## src/rtl/encryption_scheduler_if.sv

```systemverilog
// Bundles requester, response and core-facing signals of the encryption scheduler.
// The slave modport is the scheduler's view; master is the environment's view.
interface encryption_scheduler_if #(
  parameter int N = 3
);
  logic             req0_valid;
  logic             req0_ready;
  logic [3*N-1:0]   req0_p;
  logic             req1_valid;
  logic             req1_ready;
  logic [3*N-1:0]   req1_p;
  logic             rsp_valid;
  logic             rsp_ready;
  logic             rsp_id;
  logic [3*N-1:0]   rsp_c1;
  logic [3*N-1:0]   rsp_c2;
  logic             rsp_err;
  logic             core_reset;
  logic [3*N-1:0]   core_p;
  logic [3*N-1:0]   core_g;
  logic [3*N-1:0]   core_c1;
  logic [3*N-1:0]   core_c2;
  logic             core_done;

  modport slave (
    input  req0_valid, req0_p, req1_valid, req1_p, rsp_ready,
           core_c1, core_c2, core_done,
    output req0_ready, req1_ready, rsp_valid, rsp_id, rsp_c1, rsp_c2,
           rsp_err, core_reset, core_p, core_g
  );

  modport master (
    output req0_valid, req0_p, req1_valid, req1_p, rsp_ready,
           core_c1, core_c2, core_done,
    input  req0_ready, req1_ready, rsp_valid, rsp_id, rsp_c1, rsp_c2,
           rsp_err, core_reset, core_p, core_g
  );
endinterface

```

## src/rtl/encryption_scheduler.sv

```systemverilog
// Round-robin scheduler sharing one ElGamal Encryption core between two requesters.
// Defining ENC_TIMEOUT_EN adds a RUN-state timeout that aborts with rsp_err.
module encryption_scheduler #(
  parameter int           N       = 3,
  parameter logic [N-1:0] G_X     = 3'b110,
  parameter logic [N-1:0] G_Y     = 3'b001,
  parameter logic [N-1:0] G_Z     = 3'b001,
  parameter int           TIMEOUT = 64
) (
  input logic                   clk,
  input logic                   reset_n,
  encryption_scheduler_if.slave bus
);
  localparam int W = 3 * N;

  typedef enum logic [1:0] {IDLE, START, RUN, RESP} state_t;

  state_t       state;
  state_t       next_state;
  logic         ptr;
  logic         grant;
  logic         grant_valid;
  logic         expire;
  logic         id_q;
  logic [W-1:0] core_p_q;
  logic [W-1:0] c1_q;
  logic [W-1:0] c2_q;

  // Grant is only offered in IDLE; ptr breaks ties when both requesters are valid.
  always_comb begin
    grant       = ptr;
    grant_valid = 1'b0;
    if (state == IDLE) begin
      if (bus.req0_valid && bus.req1_valid) begin
        grant       = ptr;
        grant_valid = 1'b1;
      end else if (bus.req0_valid) begin
        grant       = 1'b0;
        grant_valid = 1'b1;
      end else if (bus.req1_valid) begin
        grant       = 1'b1;
        grant_valid = 1'b1;
      end
    end
  end

  always_ff @(posedge clk or negedge reset_n) begin
    if (!reset_n) state <= IDLE;
    else          state <= next_state;
  end

  always_comb begin
    next_state = state;
    unique case (state)
      IDLE:  if (grant_valid) next_state = START;
      START: next_state = RUN;
      RUN:   if (bus.core_done || expire) next_state = RESP;
      RESP:  if (bus.rsp_ready) next_state = IDLE;
      default: next_state = IDLE;
    endcase
  end

  // The core is held in reset while idle so it samples the new plaintext before RUN.
  always_comb begin
    bus.req0_ready = grant_valid && !grant;
    bus.req1_ready = grant_valid && grant;
    bus.core_reset = (state == IDLE) || (state == START);
    bus.rsp_valid  = (state == RESP);
  end

  always_ff @(posedge clk or negedge reset_n) begin
    if (!reset_n) begin
      ptr      <= 1'b0;
      id_q     <= 1'b0;
      core_p_q <= '0;
      c1_q     <= '0;
      c2_q     <= '0;
    end else begin
      if (grant_valid) begin
        core_p_q <= grant ? bus.req1_p : bus.req0_p;
        id_q     <= grant;
        ptr      <= ~grant;
      end
      if (state == RUN) begin
        if (bus.core_done) begin
          c1_q <= bus.core_c1;
          c2_q <= bus.core_c2;
        end else if (expire) begin
          c1_q <= '0;
          c2_q <= '0;
        end
      end
    end
  end

`ifdef ENC_TIMEOUT_EN
  localparam int TW = ($clog2(TIMEOUT + 1) > 8) ? $clog2(TIMEOUT + 1) : 8;

  logic [TW-1:0] timer;
  logic          err_q;

  // Timer restarts in START so it counts RUN cycles of the current job only.
  always_ff @(posedge clk or negedge reset_n) begin
    if (!reset_n)            timer <= '0;
    else if (state == START) timer <= '0;
    else if (state == RUN)   timer <= timer + 1'b1;
  end

  assign expire = (state == RUN) && (timer == TW'(TIMEOUT - 1));

  // A core_done arriving on the expiry cycle takes precedence over the abort.
  always_ff @(posedge clk or negedge reset_n) begin
    if (!reset_n) begin
      err_q <= 1'b0;
    end else if (state == RUN) begin
      if (bus.core_done)  err_q <= 1'b0;
      else if (expire)    err_q <= 1'b1;
    end
  end

  assign bus.rsp_err = err_q;
`else
  assign expire      = 1'b0;
  assign bus.rsp_err = 1'b0;

  if (TIMEOUT < 1) begin : g_timeout_unused
  end
`endif

  assign bus.core_p = core_p_q;
  assign bus.core_g = {G_X, G_Y, G_Z};
  assign bus.rsp_id = id_q;
  assign bus.rsp_c1 = c1_q;
  assign bus.rsp_c2 = c2_q;
endmodule

```

## src/flat_wrapper.sv

```systemverilog
// flat-port wrapper written by rule: the top's interface ports become plain ports
module encryption_scheduler_flat 
#(
  parameter int           N       = 3,
  parameter logic [N-1:0] G_X     = 3'b110,
  parameter logic [N-1:0] G_Y     = 3'b001,
  parameter logic [N-1:0] G_Z     = 3'b001,
  parameter int           TIMEOUT = 64
)
  (clk, reset_n, bus_req0_valid, bus_req0_p, bus_req1_valid, bus_req1_p, bus_rsp_ready, bus_core_c1, bus_core_c2, bus_core_done, bus_req0_ready, bus_req1_ready, bus_rsp_valid, bus_rsp_id, bus_rsp_c1, bus_rsp_c2, bus_rsp_err, bus_core_reset, bus_core_p, bus_core_g);
  encryption_scheduler_if #(.N(N)) bus_i ();
  input logic clk;
  input logic reset_n;
  input wire logic [$bits(bus_i.req0_valid)-1:0] bus_req0_valid;
  input wire logic [$bits(bus_i.req0_p)-1:0] bus_req0_p;
  input wire logic [$bits(bus_i.req1_valid)-1:0] bus_req1_valid;
  input wire logic [$bits(bus_i.req1_p)-1:0] bus_req1_p;
  input wire logic [$bits(bus_i.rsp_ready)-1:0] bus_rsp_ready;
  input wire logic [$bits(bus_i.core_c1)-1:0] bus_core_c1;
  input wire logic [$bits(bus_i.core_c2)-1:0] bus_core_c2;
  input wire logic [$bits(bus_i.core_done)-1:0] bus_core_done;
  output wire logic [$bits(bus_i.req0_ready)-1:0] bus_req0_ready;
  output wire logic [$bits(bus_i.req1_ready)-1:0] bus_req1_ready;
  output wire logic [$bits(bus_i.rsp_valid)-1:0] bus_rsp_valid;
  output wire logic [$bits(bus_i.rsp_id)-1:0] bus_rsp_id;
  output wire logic [$bits(bus_i.rsp_c1)-1:0] bus_rsp_c1;
  output wire logic [$bits(bus_i.rsp_c2)-1:0] bus_rsp_c2;
  output wire logic [$bits(bus_i.rsp_err)-1:0] bus_rsp_err;
  output wire logic [$bits(bus_i.core_reset)-1:0] bus_core_reset;
  output wire logic [$bits(bus_i.core_p)-1:0] bus_core_p;
  output wire logic [$bits(bus_i.core_g)-1:0] bus_core_g;
  assign bus_i.req0_valid = bus_req0_valid;
  assign bus_i.req0_p = bus_req0_p;
  assign bus_i.req1_valid = bus_req1_valid;
  assign bus_i.req1_p = bus_req1_p;
  assign bus_i.rsp_ready = bus_rsp_ready;
  assign bus_i.core_c1 = bus_core_c1;
  assign bus_i.core_c2 = bus_core_c2;
  assign bus_i.core_done = bus_core_done;
  assign bus_req0_ready = bus_i.req0_ready;
  assign bus_req1_ready = bus_i.req1_ready;
  assign bus_rsp_valid = bus_i.rsp_valid;
  assign bus_rsp_id = bus_i.rsp_id;
  assign bus_rsp_c1 = bus_i.rsp_c1;
  assign bus_rsp_c2 = bus_i.rsp_c2;
  assign bus_rsp_err = bus_i.rsp_err;
  assign bus_core_reset = bus_i.core_reset;
  assign bus_core_p = bus_i.core_p;
  assign bus_core_g = bus_i.core_g;
  encryption_scheduler #(.N(N), .G_X(G_X), .G_Y(G_Y), .G_Z(G_Z), .TIMEOUT(TIMEOUT)) u_core (.clk(clk), .reset_n(reset_n), .bus(bus_i));
endmodule
```

## config.mk

```make
export PLATFORM = ihp-sg13g2
export DESIGN_NAME = encryption_scheduler_flat
export DESIGN_NICKNAME = d
export VERILOG_FILES = /design/src/rtl/encryption_scheduler_if.sv /design/src/rtl/encryption_scheduler.sv /design/src/flat_wrapper.sv
export SDC_FILE = /design/constraint.sdc
export NUM_CORES = 1
export LEC_CHECK = 0
export BUFFER_PORTS_ARGS = -buffer_cell sg13g2_buf_4
export CAP_MARGIN = 5
export CORE_MARGIN = 20
export CORE_UTILIZATION = 42
export DETAILED_ROUTE_END_ITERATION = 12
export PLACE_DENSITY = 0.87
export REMOVE_ABC_BUFFERS = 1
export SLEW_MARGIN = 30
export SYNTH_ARGS = -nofsm -noshare
export SYNTH_HDL_FRONTEND = slang
export SYNTH_SLANG_ARGS = --single-unit
```

## constraint.sdc

```tcl
create_clock -name clk -period 1.1 [get_ports clk]
set_clock_uncertainty 0.2 [all_clocks]
set_input_delay 0.055 -clock clk [delete_from_list [all_inputs] [get_ports clk]]
set_output_delay 0.055 -clock clk [all_outputs]
set_load 0.1 [all_outputs]
```

==> metrics.md, run 1 <==
| Metric | Value |
|---|---|
| DP Cell Count | `226` |
| DRC errors left | `0` |
| Register area share after synthesis | `56.06%` |
| Syn Inst Count | `144` |
| Area growth syn-to-layout | `80.84%` |
| Final worst slack | `-0.07558 ns` |
| Hold WS | `0.04224 ns` |
| IO Pins | `84` |
| NetSw | `3177 uW` |
| IO buf count | `73` |
| Setup violations, final | `11` |
| Global-route Metal4 utilization | `0.5018%` |
| Vias | `1570` |
| Critical Path RT | `0.99 ns` |
| CTS H-tree depth | `3` |
| Die Ht | `120.3 um` |
| Max Buffers Root-to-Sink | `2` |
| Part of the power in registers | `35.5%` |
| CORE AREA | `0.006024 mm2` |
| Largest net degree at the start of global routing | `9` |
| Crit path DAT | `1.06 ns` |
| Non-filler instance count after layout | `295` |
| Max-slew violation count | `0` |
| Static leakage | `0.1327 uW` |
| Sum of negative setup slack | `-0.4939 ns` |
| Total CTS buffers | `9` |
| Final Hold Fails | `0` |
| Row count | `20` |
| YS warnings | `1` |
| Final min period | `1.176 ns` |
| GRT Metal2 Usage | `19.50%` |
| DRT Wirelength | `8307 um` |
| Crit Path Max Fanout | `8` |
| Highest clock rate | `850.6 MHz` |
| Switch share | `44.51%` |
| Mapped Area | `0.002709 mm2` |
| Post-synthesis sequential element count | `31` |
| TritonCTS Sinks | `31` |
| VDD IR-drop max | `12.18 mV` |
| Ratio of final minimum period to clock period | `106.9%` |
| Starting Density | `44.97%` |
| GP Congestion | `0.5907` |
| Number of distinct library cells after synthesis | `24` |
| Mapped Avg Cell Area | `18.81 um2` |
| Router iterations before antenna repair | `4` |
| Initial DRC Count | `86` |
| Die area | `0.01447 mm2` |
| All-layer global routing usage | `8.072%` |
| Tap cells | `0` |
| Most frequent cells in the layout | `buf_4, dlygate4sd3_1, dfrbpq_1, buf_1, mux2_1` |
| Final net count | `338` |
| Violated checks | `negative setup slack` |
| Root buf cell | `buf_4` |
| # diodes | `0` |
| Grt ovf | `0` |
| Clk pwr share | `7.8%` |
| Die Wd | `120.3 um` |
| Post-route ant nets | `0` |
| Fillcell total | `192` |
| CTS tree | `done` |
| FF-to-FF setup slack | `-0.08 ns` |
| Layout Utilization | `81.33%` |
| Post-detail-place hpwl | `5502 um` |
| First-pass GRT wire length | `12180 um` |
| Worst-Margin Slew | `0.2138 ns` |
| Max-fanout violation count | `0` |
| DR WL/cell | `28.16 um` |
| Max cap viols | `0` |
| Vias/cell | `5.322` |
| Commonest non-fill, non-tap cell in the layout | `buf_4` |
| Slew headroom | `91.47%` |
| Top Usage Layer GRT | `Metal2` |
| Status | `complete, but fails checks` |
| Worst skew pair latency | `0.22 ns` |
| Min-Delay Path Class | `in -> reg` |
| Share of layout cells above drive strength 1 | `35.93%` |
| Number of global-route vias before repair | `1632` |
| GR Util Metal3 | `13.13%` |
| Critical Path End Type | `flip-flop` |
| Setup crit start kind | `flip-flop` |
| P per Cell Area | `1457 mW/mm2` |
| Comb pwr share | `56.7%` |
| Int Pwr | `3960 uW` |
| RSZ-0062 raised after global routing | `yes` |
| Clk slew on worst S/H paths | `0.04 ns` |
| Initial antenna violation count | `0` |
| Setup CP Type | `reg -> reg` |
-- registers in the layout (all words and copies together) (netlist names) --
signal / cells
u_core.bus.rsp_id: 1
u_core.bus.rsp_c2: 9
u_core.bus.core_p: 9
u_core.state: 2
u_core.ptr: 1
u_core.bus.rsp_c1: 9
-- Yosys cell counts, drive strengths merged --
cell type  instances  area, um2
tiehi              1      7.258
tielo              1      7.258
nand2b             2      18.14
nand4              9      97.98
a21oi              3      32.66
or2                1      9.072
nand2              9      65.32
and2               2      18.14
nand3b             1      12.70
nand3             10      90.72
or3                1      14.52
nor3              10      90.72
nor2               4      36.29
a21o               4      50.80
dfrbpq            31       1519
o21ai              9      81.65
mux2              18      326.6
buf               17      170.6
inv               11      59.88
-- power groups by stage --
stage | clock network, uW | logic [uW] | registers (uW)
floorplan | 0 | 881 | 4170
global placement | 0 | 3710 | 2510
detailed placement | 0 | 3720 | 2530
CTS | 573 | 3920 | 2520
global route | 617 | 4190 | 2580
finish | 559 | 4040 | 2530
-- through the flow --
step | area, um2 | setup WS (ns) | total power (uW)
after floorplan | 2596 | -1.673 | 5055
after global placement | 3896 | 0.03485 | 6219
after detailed placement | 3896 | 0.004975 | 6250
after CTS | 4808 | -0.03268 | 7017
after global routing | 4899 | -0.1271 | 7383
final | 4899 | -0.07558 | 7136
-- what timing repair did --
item	in CTS	in global routing
pin swaps	4	7
resized for setup	9	6
gates cloned	0	0
setup endpoints to repair	4	25
setup buffers	9	10
hold buffers	40	0
hold endpoints to repair	33	0
-- cell type report --
type	instances	area, um2	share of cell area, %
clock buffer	9	130.6	2.667
sequential	31	1524	31.11
clock inverter	1	5.443	0.1111
inverter	11	59.88	1.222
tie	10	72.58	1.481
multi-input combinational	83	961.6	19.63
timing repair buffer	150	2145	43.78
-- critical path: stages (launching register included) --
cell and delay, ns:
dfrbpq_2 0.21, nor2_2 0.10, buf_2 0.11, a21oi_2 0.07
buf_2 0.13, o21ai_1 0.13, nand3_1 0.10
-- per-layer routing --
layer,wire length (um),vias up,part of all wire [%]
Metal5,0,-,0
Metal4,391,0,4.7
Metal3,3970,56,48
Metal2,3945,709,47
Metal1,-,805,-
-- logic make-up after synthesis --
logic type | count (synthesis) | synth area share (%)
other | 2 | 0.5358
AO/OA/AOI/OAI | 16 | 6.095
buffers and inverters | 28 | 8.506
flip-flops | 31 | 56.06
AND/OR/NAND/NOR | 49 | 16.74
multiplexers | 18 | 12.06
-- worst paths after layout --
path                                        endpoint  depth (start not counted)                 start
max in group asynchronous       u_core.bus.rsp_c1[3]                          3               reset_n
worst max register to register  u_core.bus.core_p[2]                          6       u_core.state[0]
worst min-delay path            u_core.bus.core_p[6]                          5        bus_req0_valid
min in group asynchronous       u_core.bus.core_p[1]                          2               reset_n
worst max-delay path            u_core.bus.core_p[2]                          6       u_core.state[0]
worst min register to register  u_core.bus.core_p[5]                          2  u_core.bus.core_p[5]
No activity file was read; power rests on OpenSTA's default activity.
==> run 2, diff against run 1 <==
Settings changed: HOLD_SLACK_MARGIN from default to 0.05.
==> metrics.md, run 2 (synthesis gave the netlist of run 1 again) <==
| Metric | Value |
|---|---|
| IO Pins | `84 (unchanged)` |
| Vias | `1535 (-2.2%)` |
| Row count | `20 (unchanged)` |
| Reg2reg end | `u_core.bus.core_p[7]` |
| # diodes | `0 (unchanged)` |
| First-pass GRT wire length | `11510 um (-5.5%)` |
| IO buf count | `73 (unchanged)` |
| CORE AREA | `0.006024 mm2 (unchanged)` |
| Worst Hold Launch | `bus_req0_valid` |
| Ratio of final minimum period to clock period | `104.0% (-2.9 points)` |
| Status | `complete, but fails checks` |
| Total CTS buffers | `9 (unchanged)` |
| Post-route ant nets | `0 (unchanged)` |
| Clk slew on worst S/H paths | `0.04 ns (about the same)` |
| DRT Wirelength | `8277 um (-0.36%)` |
| Die Wd | `120.3 um (unchanged)` |
| Crit-path cells | `or2_1, buf_1, nor2_2, buf_8, nand4_1, nand3_1` |
| CTS tree | `done` |
| Worst skew pair latency | `0.21 ns (about the same)` |
| Static leakage | `0.1313 uW (-1.1%)` |
| Placed cell area | `0.003896 mm2 (unchanged)` |
| Most frequent cells in the layout | `buf_4, dlygate4sd3_1, dfrbpq_1, buf_1, mux2_1` |
| Max cap viols | `0 (unchanged)` |
| TritonCTS Sinks | `31 (unchanged)` |
| Commonest non-fill, non-tap cell in the layout | `buf_4` |
| GRT Metal2 Usage | `17.63% (-1.9 points)` |
| Max Buffers Root-to-Sink | `2 (unchanged)` |
| Initial DRC Count | `57 (-34%)` |
| Crit path DAT | `1.04 ns (-0.02 ns)` |
| CP Buf/Inv Count | `2 (unchanged)` |
| Starting Density | `44.97% (unchanged)` |
| Share of layout cells above drive strength 1 | `36.27% (+0.34 points)` |
| Dpl ws | `0.004975 ns (unchanged)` |
| Reg2Reg Depth | `6 (unchanged)` |
| Router iterations before antenna repair | `4 (unchanged)` |
| Pwr Total | `7164 uW (+0.38%)` |
| Largest stage delay, worst path | `0.20 ns (about the same)` |
| Slew headroom | `91.45% (about the same)` |
| Area growth syn-to-layout | `82.12%` |
| VDD IR-drop max | `25.66 mV (+110%)` |
| Root buf cell | `buf_4` |
| GR Util Metal3 | `13.01% (-0.13 points)` |
| Initial antenna violation count | `0 (unchanged)` |
| Number of global-route vias before repair | `1603 (-1.8%)` |
| Critical Path RT | `0.99 ns (about the same)` |
| Vias/cell | `5.203 (-2.2%)` |
| Reg area | `0.001524 mm2 (unchanged)` |
| Max-slew violation count | `0 (unchanged)` |
| All-layer global routing usage | `7.604% (-0.47 points)` |
| Setup violations, final | `10 (-1)` |
| Post-detail-place hpwl | `5502 um (unchanged)` |
| Die area | `0.01447 mm2 (unchanged)` |
| Cell family with most CP delay | `simple AND/OR/NAND/NOR gates` |
| Crit Path Max Fanout | `8 (unchanged)` |
| Final min period | `1.144 ns (-0.03191 ns)` |
| DR WL/cell | `28.06 um (-0.36%)` |
| Design Area, Final | `0.004933 mm2 (+0.70%)` |
| Slowest cell on crit path | `dfrbpq_2` |
| Setup CP Type | `reg -> reg` |
| Violated checks | `negative setup slack` |
| Top Usage Layer GRT | `Metal2` |
| Global-route Metal4 utilization | `0.3680% (-0.13 points)` |
| WHS Path Cells | `6 (+1)` |
| Fillcell total | `191 (-0.52%)` |
| Grt ovf | `0 (unchanged)` |
| CTS H-tree depth | `3 (unchanged)` |
| Highest clock rate | `874.4 MHz (+2.8%)` |
| DRC errors left | `0 (unchanged)` |
| Final worst slack | `-0.04367 ns (+0.03191 ns)` |
| Critical Path End Type | `flip-flop` |
| Setup crit start kind | `flip-flop` |
| Final Hold Fails | `0 (unchanged)` |
| Area occupied by multi-input gates | `974.3 um2 (+1.3%)` |
| GP Congestion | `0.5907 (unchanged)` |
| Worst-Margin Slew | `0.2143 ns (+0.0005534 ns)` |
| FF-to-FF setup slack | `-0.04 ns (+0.03 ns)` |
| P per Cell Area | `1452 mW/mm2 (-0.32%)` |
| Final net count | `338 (unchanged)` |
| Tap cells | `0 (unchanged)` |
| Die Ht | `120.3 um (unchanged)` |
| Largest net degree at the start of global routing | `9 (unchanged)` |
| Max-fanout violation count | `0 (unchanged)` |
| Worst hold endpoint | `u_core.ptr` |
| Reg2reg start | `u_core.state[1]` |
| Min-Delay Path Class | `in -> reg` |
| RSZ-0062 raised after global routing | `yes` |
## run 2: changes by cell type in the layout (fill, tap and decap cells not counted), sizes merged
cell,previous run,this run
buf,119,118
dlygate4sd3,40,41
## run 2: area by class of cell
class	instances	share of cell area, %
timing repair buffer	150	43.91
sequential	31	30.89
multi-input combinational	83	19.75
clock buffer	9	2.648
tie	10	1.471
inverter	11	1.214
clock inverter	1	0.1103
## run 2: metal layers
| layer | share of wire, % | up-vias | wire length [um] |
|---|---|---|---|
| Metal1 | - | 807 | - |
| Metal2 | 49 | 696 | 4077 |
| Metal4 | 2.4 | 0 | 200 |
| Metal5 | 0 | - | 0 |
| Metal3 | 48 | 32 | 3999 |
## run 2: power breakdown
group	switching (uW)	total, uW	internal, uW
clock network	254	555	301
logic	2690	4070	1380
registers	236	2540	2300
total	3180	7160	3980
## run 2: how the worst max path moves through the flow
stage | startpoint | to | slack (ns) | cells after the start
6_report | u_core.state[1] | u_core.bus.core_p[7] | -0.04 | 6
5_1_grt | u_core.state[0] | u_core.bus.core_p[7] | -0.10 | 6
4_1_cts | u_core.state[1] | bus_req0_ready | -0.03 | 4
3_5_place_dp | u_core.state[1] | u_core.bus.core_p[8] | 0.005 | 5
3_3_place_gp | u_core.state[1] | u_core.bus.core_p[8] | 0.03 | 5
2_1_floorplan | u_core.state[1] | u_core.bus.rsp_id | -1.67 | 4
## run 2: metrics by stage
step           hold slack [ns]  setup TNS, ns  instances  utilization [%]
5_1_grt                0.05383         -1.171        295            81.90
3_5_place_dp           0.01483              0        226            64.67
2_1_floorplan         -0.07130         -10.48        135                -
4_1_cts               -0.04095       -0.09366        284            79.55
3_3_place_gp          0.007507              0        226            64.67
6_report               0.04700        -0.2265        295            81.90
## run 2: timing repair
action	4_1_cts	5_1_grt
setup buffers	9	9
pin swaps	4	9
setup endpoints to repair	4	25
endpoints found under the hold margin	39	1
gates resized for setup	9	9
cloned	0	0
hold buffers	39	2
## run 2: tightest hold or removal path, cell delays in order
cell	delay, ns
buf_4	0.06
inv_1	0.05
nor3_2	0.05
buf_2	0.08
buf_1	0.07
a21o_1	0.07
==> run 3, diff against run 2 <==
Settings changed: CORE_ASPECT_RATIO from default to 0.7.
==> metrics.md, run 3 (synthesis gave the netlist of run 1 again) <==
| Metric | Value |
|---|---|
| Setup violations, final | `23 (+13)` |
| Critical Path End Type | `flip-flop` |
| Final worst slack | `-0.05381 ns (-0.01014 ns)` |
| Die area | `0.01458 mm2 (+0.71%)` |
| Most frequent cells in the layout | `buf_4, dlygate4sd3_1, dfrbpq_1, buf_1, mux2_1` |
| VDD IR-drop max | `9.040 mV (-65%)` |
| Post-route ant nets | `0 (unchanged)` |
| Setup crit start kind | `flip-flop` |
| Wire length on Metal4 | `357 um (+79%)` |
| Final Hold Fails | `0 (unchanged)` |
| Share of layout cells above drive strength 1 | `38.93% (+2.7 points)` |
| P per Cell Area | `1454 mW/mm2 (+0.11%)` |
| FF-to-FF setup slack | `-0.05 ns (about the same)` |
| Row count | `17 (-15%)` |
| Status | `complete, but fails checks` |
| Root buf cell | `buf_4` |
| Tap cells | `0 (unchanged)` |
| DP Cell Count | `230 (+1.8%)` |
| IO Pins | `84 (unchanged)` |
| Reg2reg start | `u_core.state[0]` |
| IO buf count | `73 (unchanged)` |
| Crit. path cell count | `7 (+1)` |
| Die Ht | `107.2 um (-11%)` |
| CTS tree | `done` |
| Max cap viols | `0 (unchanged)` |
| DR WL/cell | `27.54 um (-1.8%)` |
| Hold-fix buffers, CTS | `39 (unchanged)` |
| Area growth syn-to-layout | `84.39%` |
| Violated checks | `negative setup slack` |
| Highest clock rate | `866.7 MHz (-0.88%)` |
| Post-detail-place hpwl | `5535 um (+0.59%)` |
| Initial antenna violation count | `0 (unchanged)` |
| Worst setup path start | `u_core.state[0]` |
| Max-slew violation count | `0 (unchanged)` |
| Reg2reg end | `u_core.bus.core_p[2]` |
| Setup CP Type | `reg -> reg` |
| CP Buf/Inv Count | `3 (+1)` |
| Grt ovf | `0 (unchanged)` |
| Sum of negative setup slack | `-0.5326 ns (-0.3061 ns)` |
| Metal2 WL | `4685 um (+15%)` |
| WL Metal3 | `3165 um (-21%)` |
| Max Buffers Root-to-Sink | `2 (unchanged)` |
| DRC errors left | `0 (unchanged)` |
| Final min period | `1.154 ns (+0.01014 ns)` |
| Dpl ws | `-0.02429 ns (-0.02926 ns)` |
| First-pass GRT wire length | `11820 um (+2.7%)` |
| Cell family with most CP delay | `buffers and inverters` |
| Static leakage | `0.1321 uW (+0.61%)` |
| CORE AREA | `0.006138 mm2 (+1.9%)` |
| # diodes | `0 (unchanged)` |
| GP Congestion | `0.5353 (-9.4%)` |
| Largest stage delay, worst path | `0.19 ns (about the same)` |
| Crit Path Max Fanout | `4 (-4)` |
| Vias/cell | `5.275 (+1.4%)` |
| Worst-Margin Slew | `0.1789 ns (-0.03540 ns)` |
| Router iterations before antenna repair | `4 (unchanged)` |
| Clk slew on worst S/H paths | `0.04 ns (about the same)` |
| Commonest non-fill, non-tap cell in the layout | `buf_4` |
| Die Wd | `136.0 um (+13%)` |
| Starting Density | `44.13% (-0.84 points)` |
| Hold WS | `0.03801 ns (-0.008987 ns)` |
| Critical Path Sink | `u_core.bus.core_p[2]` |
| Slowest cell on crit path | `dfrbpq_2` |
| Fillcell total | `217 (+14%)` |
| DRT Wirelength | `8208 um (-0.83%)` |
| Most frequent cell on the critical path | `buf_1` |
| Min-Delay Path Class | `in -> reg` |
| CTS H-tree depth | `3 (unchanged)` |
| TritonCTS Sinks | `31 (unchanged)` |
| Vias | `1572 (+2.4%)` |
| Slew headroom | `92.86% (+1.4 points)` |
| All-layer global routing usage | `7.782% (+0.18 points)` |
| Crit-path cells | `buf_1, nor2_2, buf_2, a21oi_2, buf_1, o21ai_1, nand3_1` |
| RSZ-0062 raised after global routing | `yes` |
| Layout Utilization | `81.38% (-0.52 points)` |
| Reg2Reg Depth | `7 (+1)` |
| Final net count | `341 (+0.89%)` |
| Worst skew pair latency | `0.22 ns (about the same)` |
| Crit path DAT | `1.04 ns (about the same)` |
| Total CTS buffers | `9 (unchanged)` |
| Number of global-route vias before repair | `1632 (+1.8%)` |
| Ratio of final minimum period to clock period | `104.9% (+0.92 points)` |
| Critical Path RT | `0.99 ns (about the same)` |
| Largest net degree at the start of global routing | `9 (unchanged)` |
| Non-filler instance count after layout | `298 (+1.0%)` |
| Initial DRC Count | `97 (+70%)` |
| Max-fanout violation count | `0 (unchanged)` |
[run 3: changes by cell type in the layout (fill, tap and decap cells not counted), moves of 2 or more]
cell | previous run | this run
buf_2 | 4 | 10
nor3_1 | 8 | 6
nor3_2 | 2 | 4
dlygate4sd3_1 | 41 | 39
[run 3: area by class of cell]
type	count	area, um2	share of cell area [%]
timing repair buffer	153	2212	44.28
sequential	31	1524	30.51
multi-input combinational	83	990.7	19.83
clock buffer	9	130.6	2.615
tie	10	72.58	1.453
inverter	11	59.88	1.199
clock inverter	1	5.443	0.1090
[run 3: repair_timing]
item / in CTS / in global routing
endpoints found under the setup margin: 18 / 33
endpoints found under the hold margin: 56 / 2
gates cloned: 0 / 0
gates resized for setup: 17 / 15
setup buffers: 14 / 6
pin swaps: 6 / 20
[run 3: how the worst min path moves through the flow]
stage	cells past startpoint	endpoint	startpoint
after floorplan	1	u_core.state[1]	bus_rsp_ready
after global placement	2	u_core.state[1]	bus_rsp_ready
after detailed placement	2	u_core.state[1]	bus_rsp_ready
after CTS	4	u_core.bus.core_p[2]	bus_req1_valid
after global routing	5	u_core.ptr	bus_req1_valid
final	5	u_core.ptr	bus_req0_valid
[run 3: through the flow]
step	power [uW]	instance area (um2)
3_3_place_gp	6161	3885
6_report	7261	4995
2_1_floorplan	5055	2596
5_1_grt	7515	4995
3_5_place_dp	6218	3885
4_1_cts	7054	4828
[run 3: metal layers]
metal / track usage [%] / part of all wire (%) / vias to the layer above
Metal5: 0 / 0 / -
Metal4: 0.4348 / 4.3 / 0
Metal3: 10.63 / 39 / 60
Metal2: 21.61 / 57 / 702
Metal1: - / - / 810
[run 3: power breakdown]
group	total (uW)	switching (uW)	internal [uW]
sequential	2510	211	2300
clock	573	272	301
combinational	4180	2700	1470
[run 3: tightest hold or removal path: cells and delay by family]
kind	cells	cell delay (ns)
buf+inv	3	0.21
simple gates	1	0.08
compound gates	1	0.07
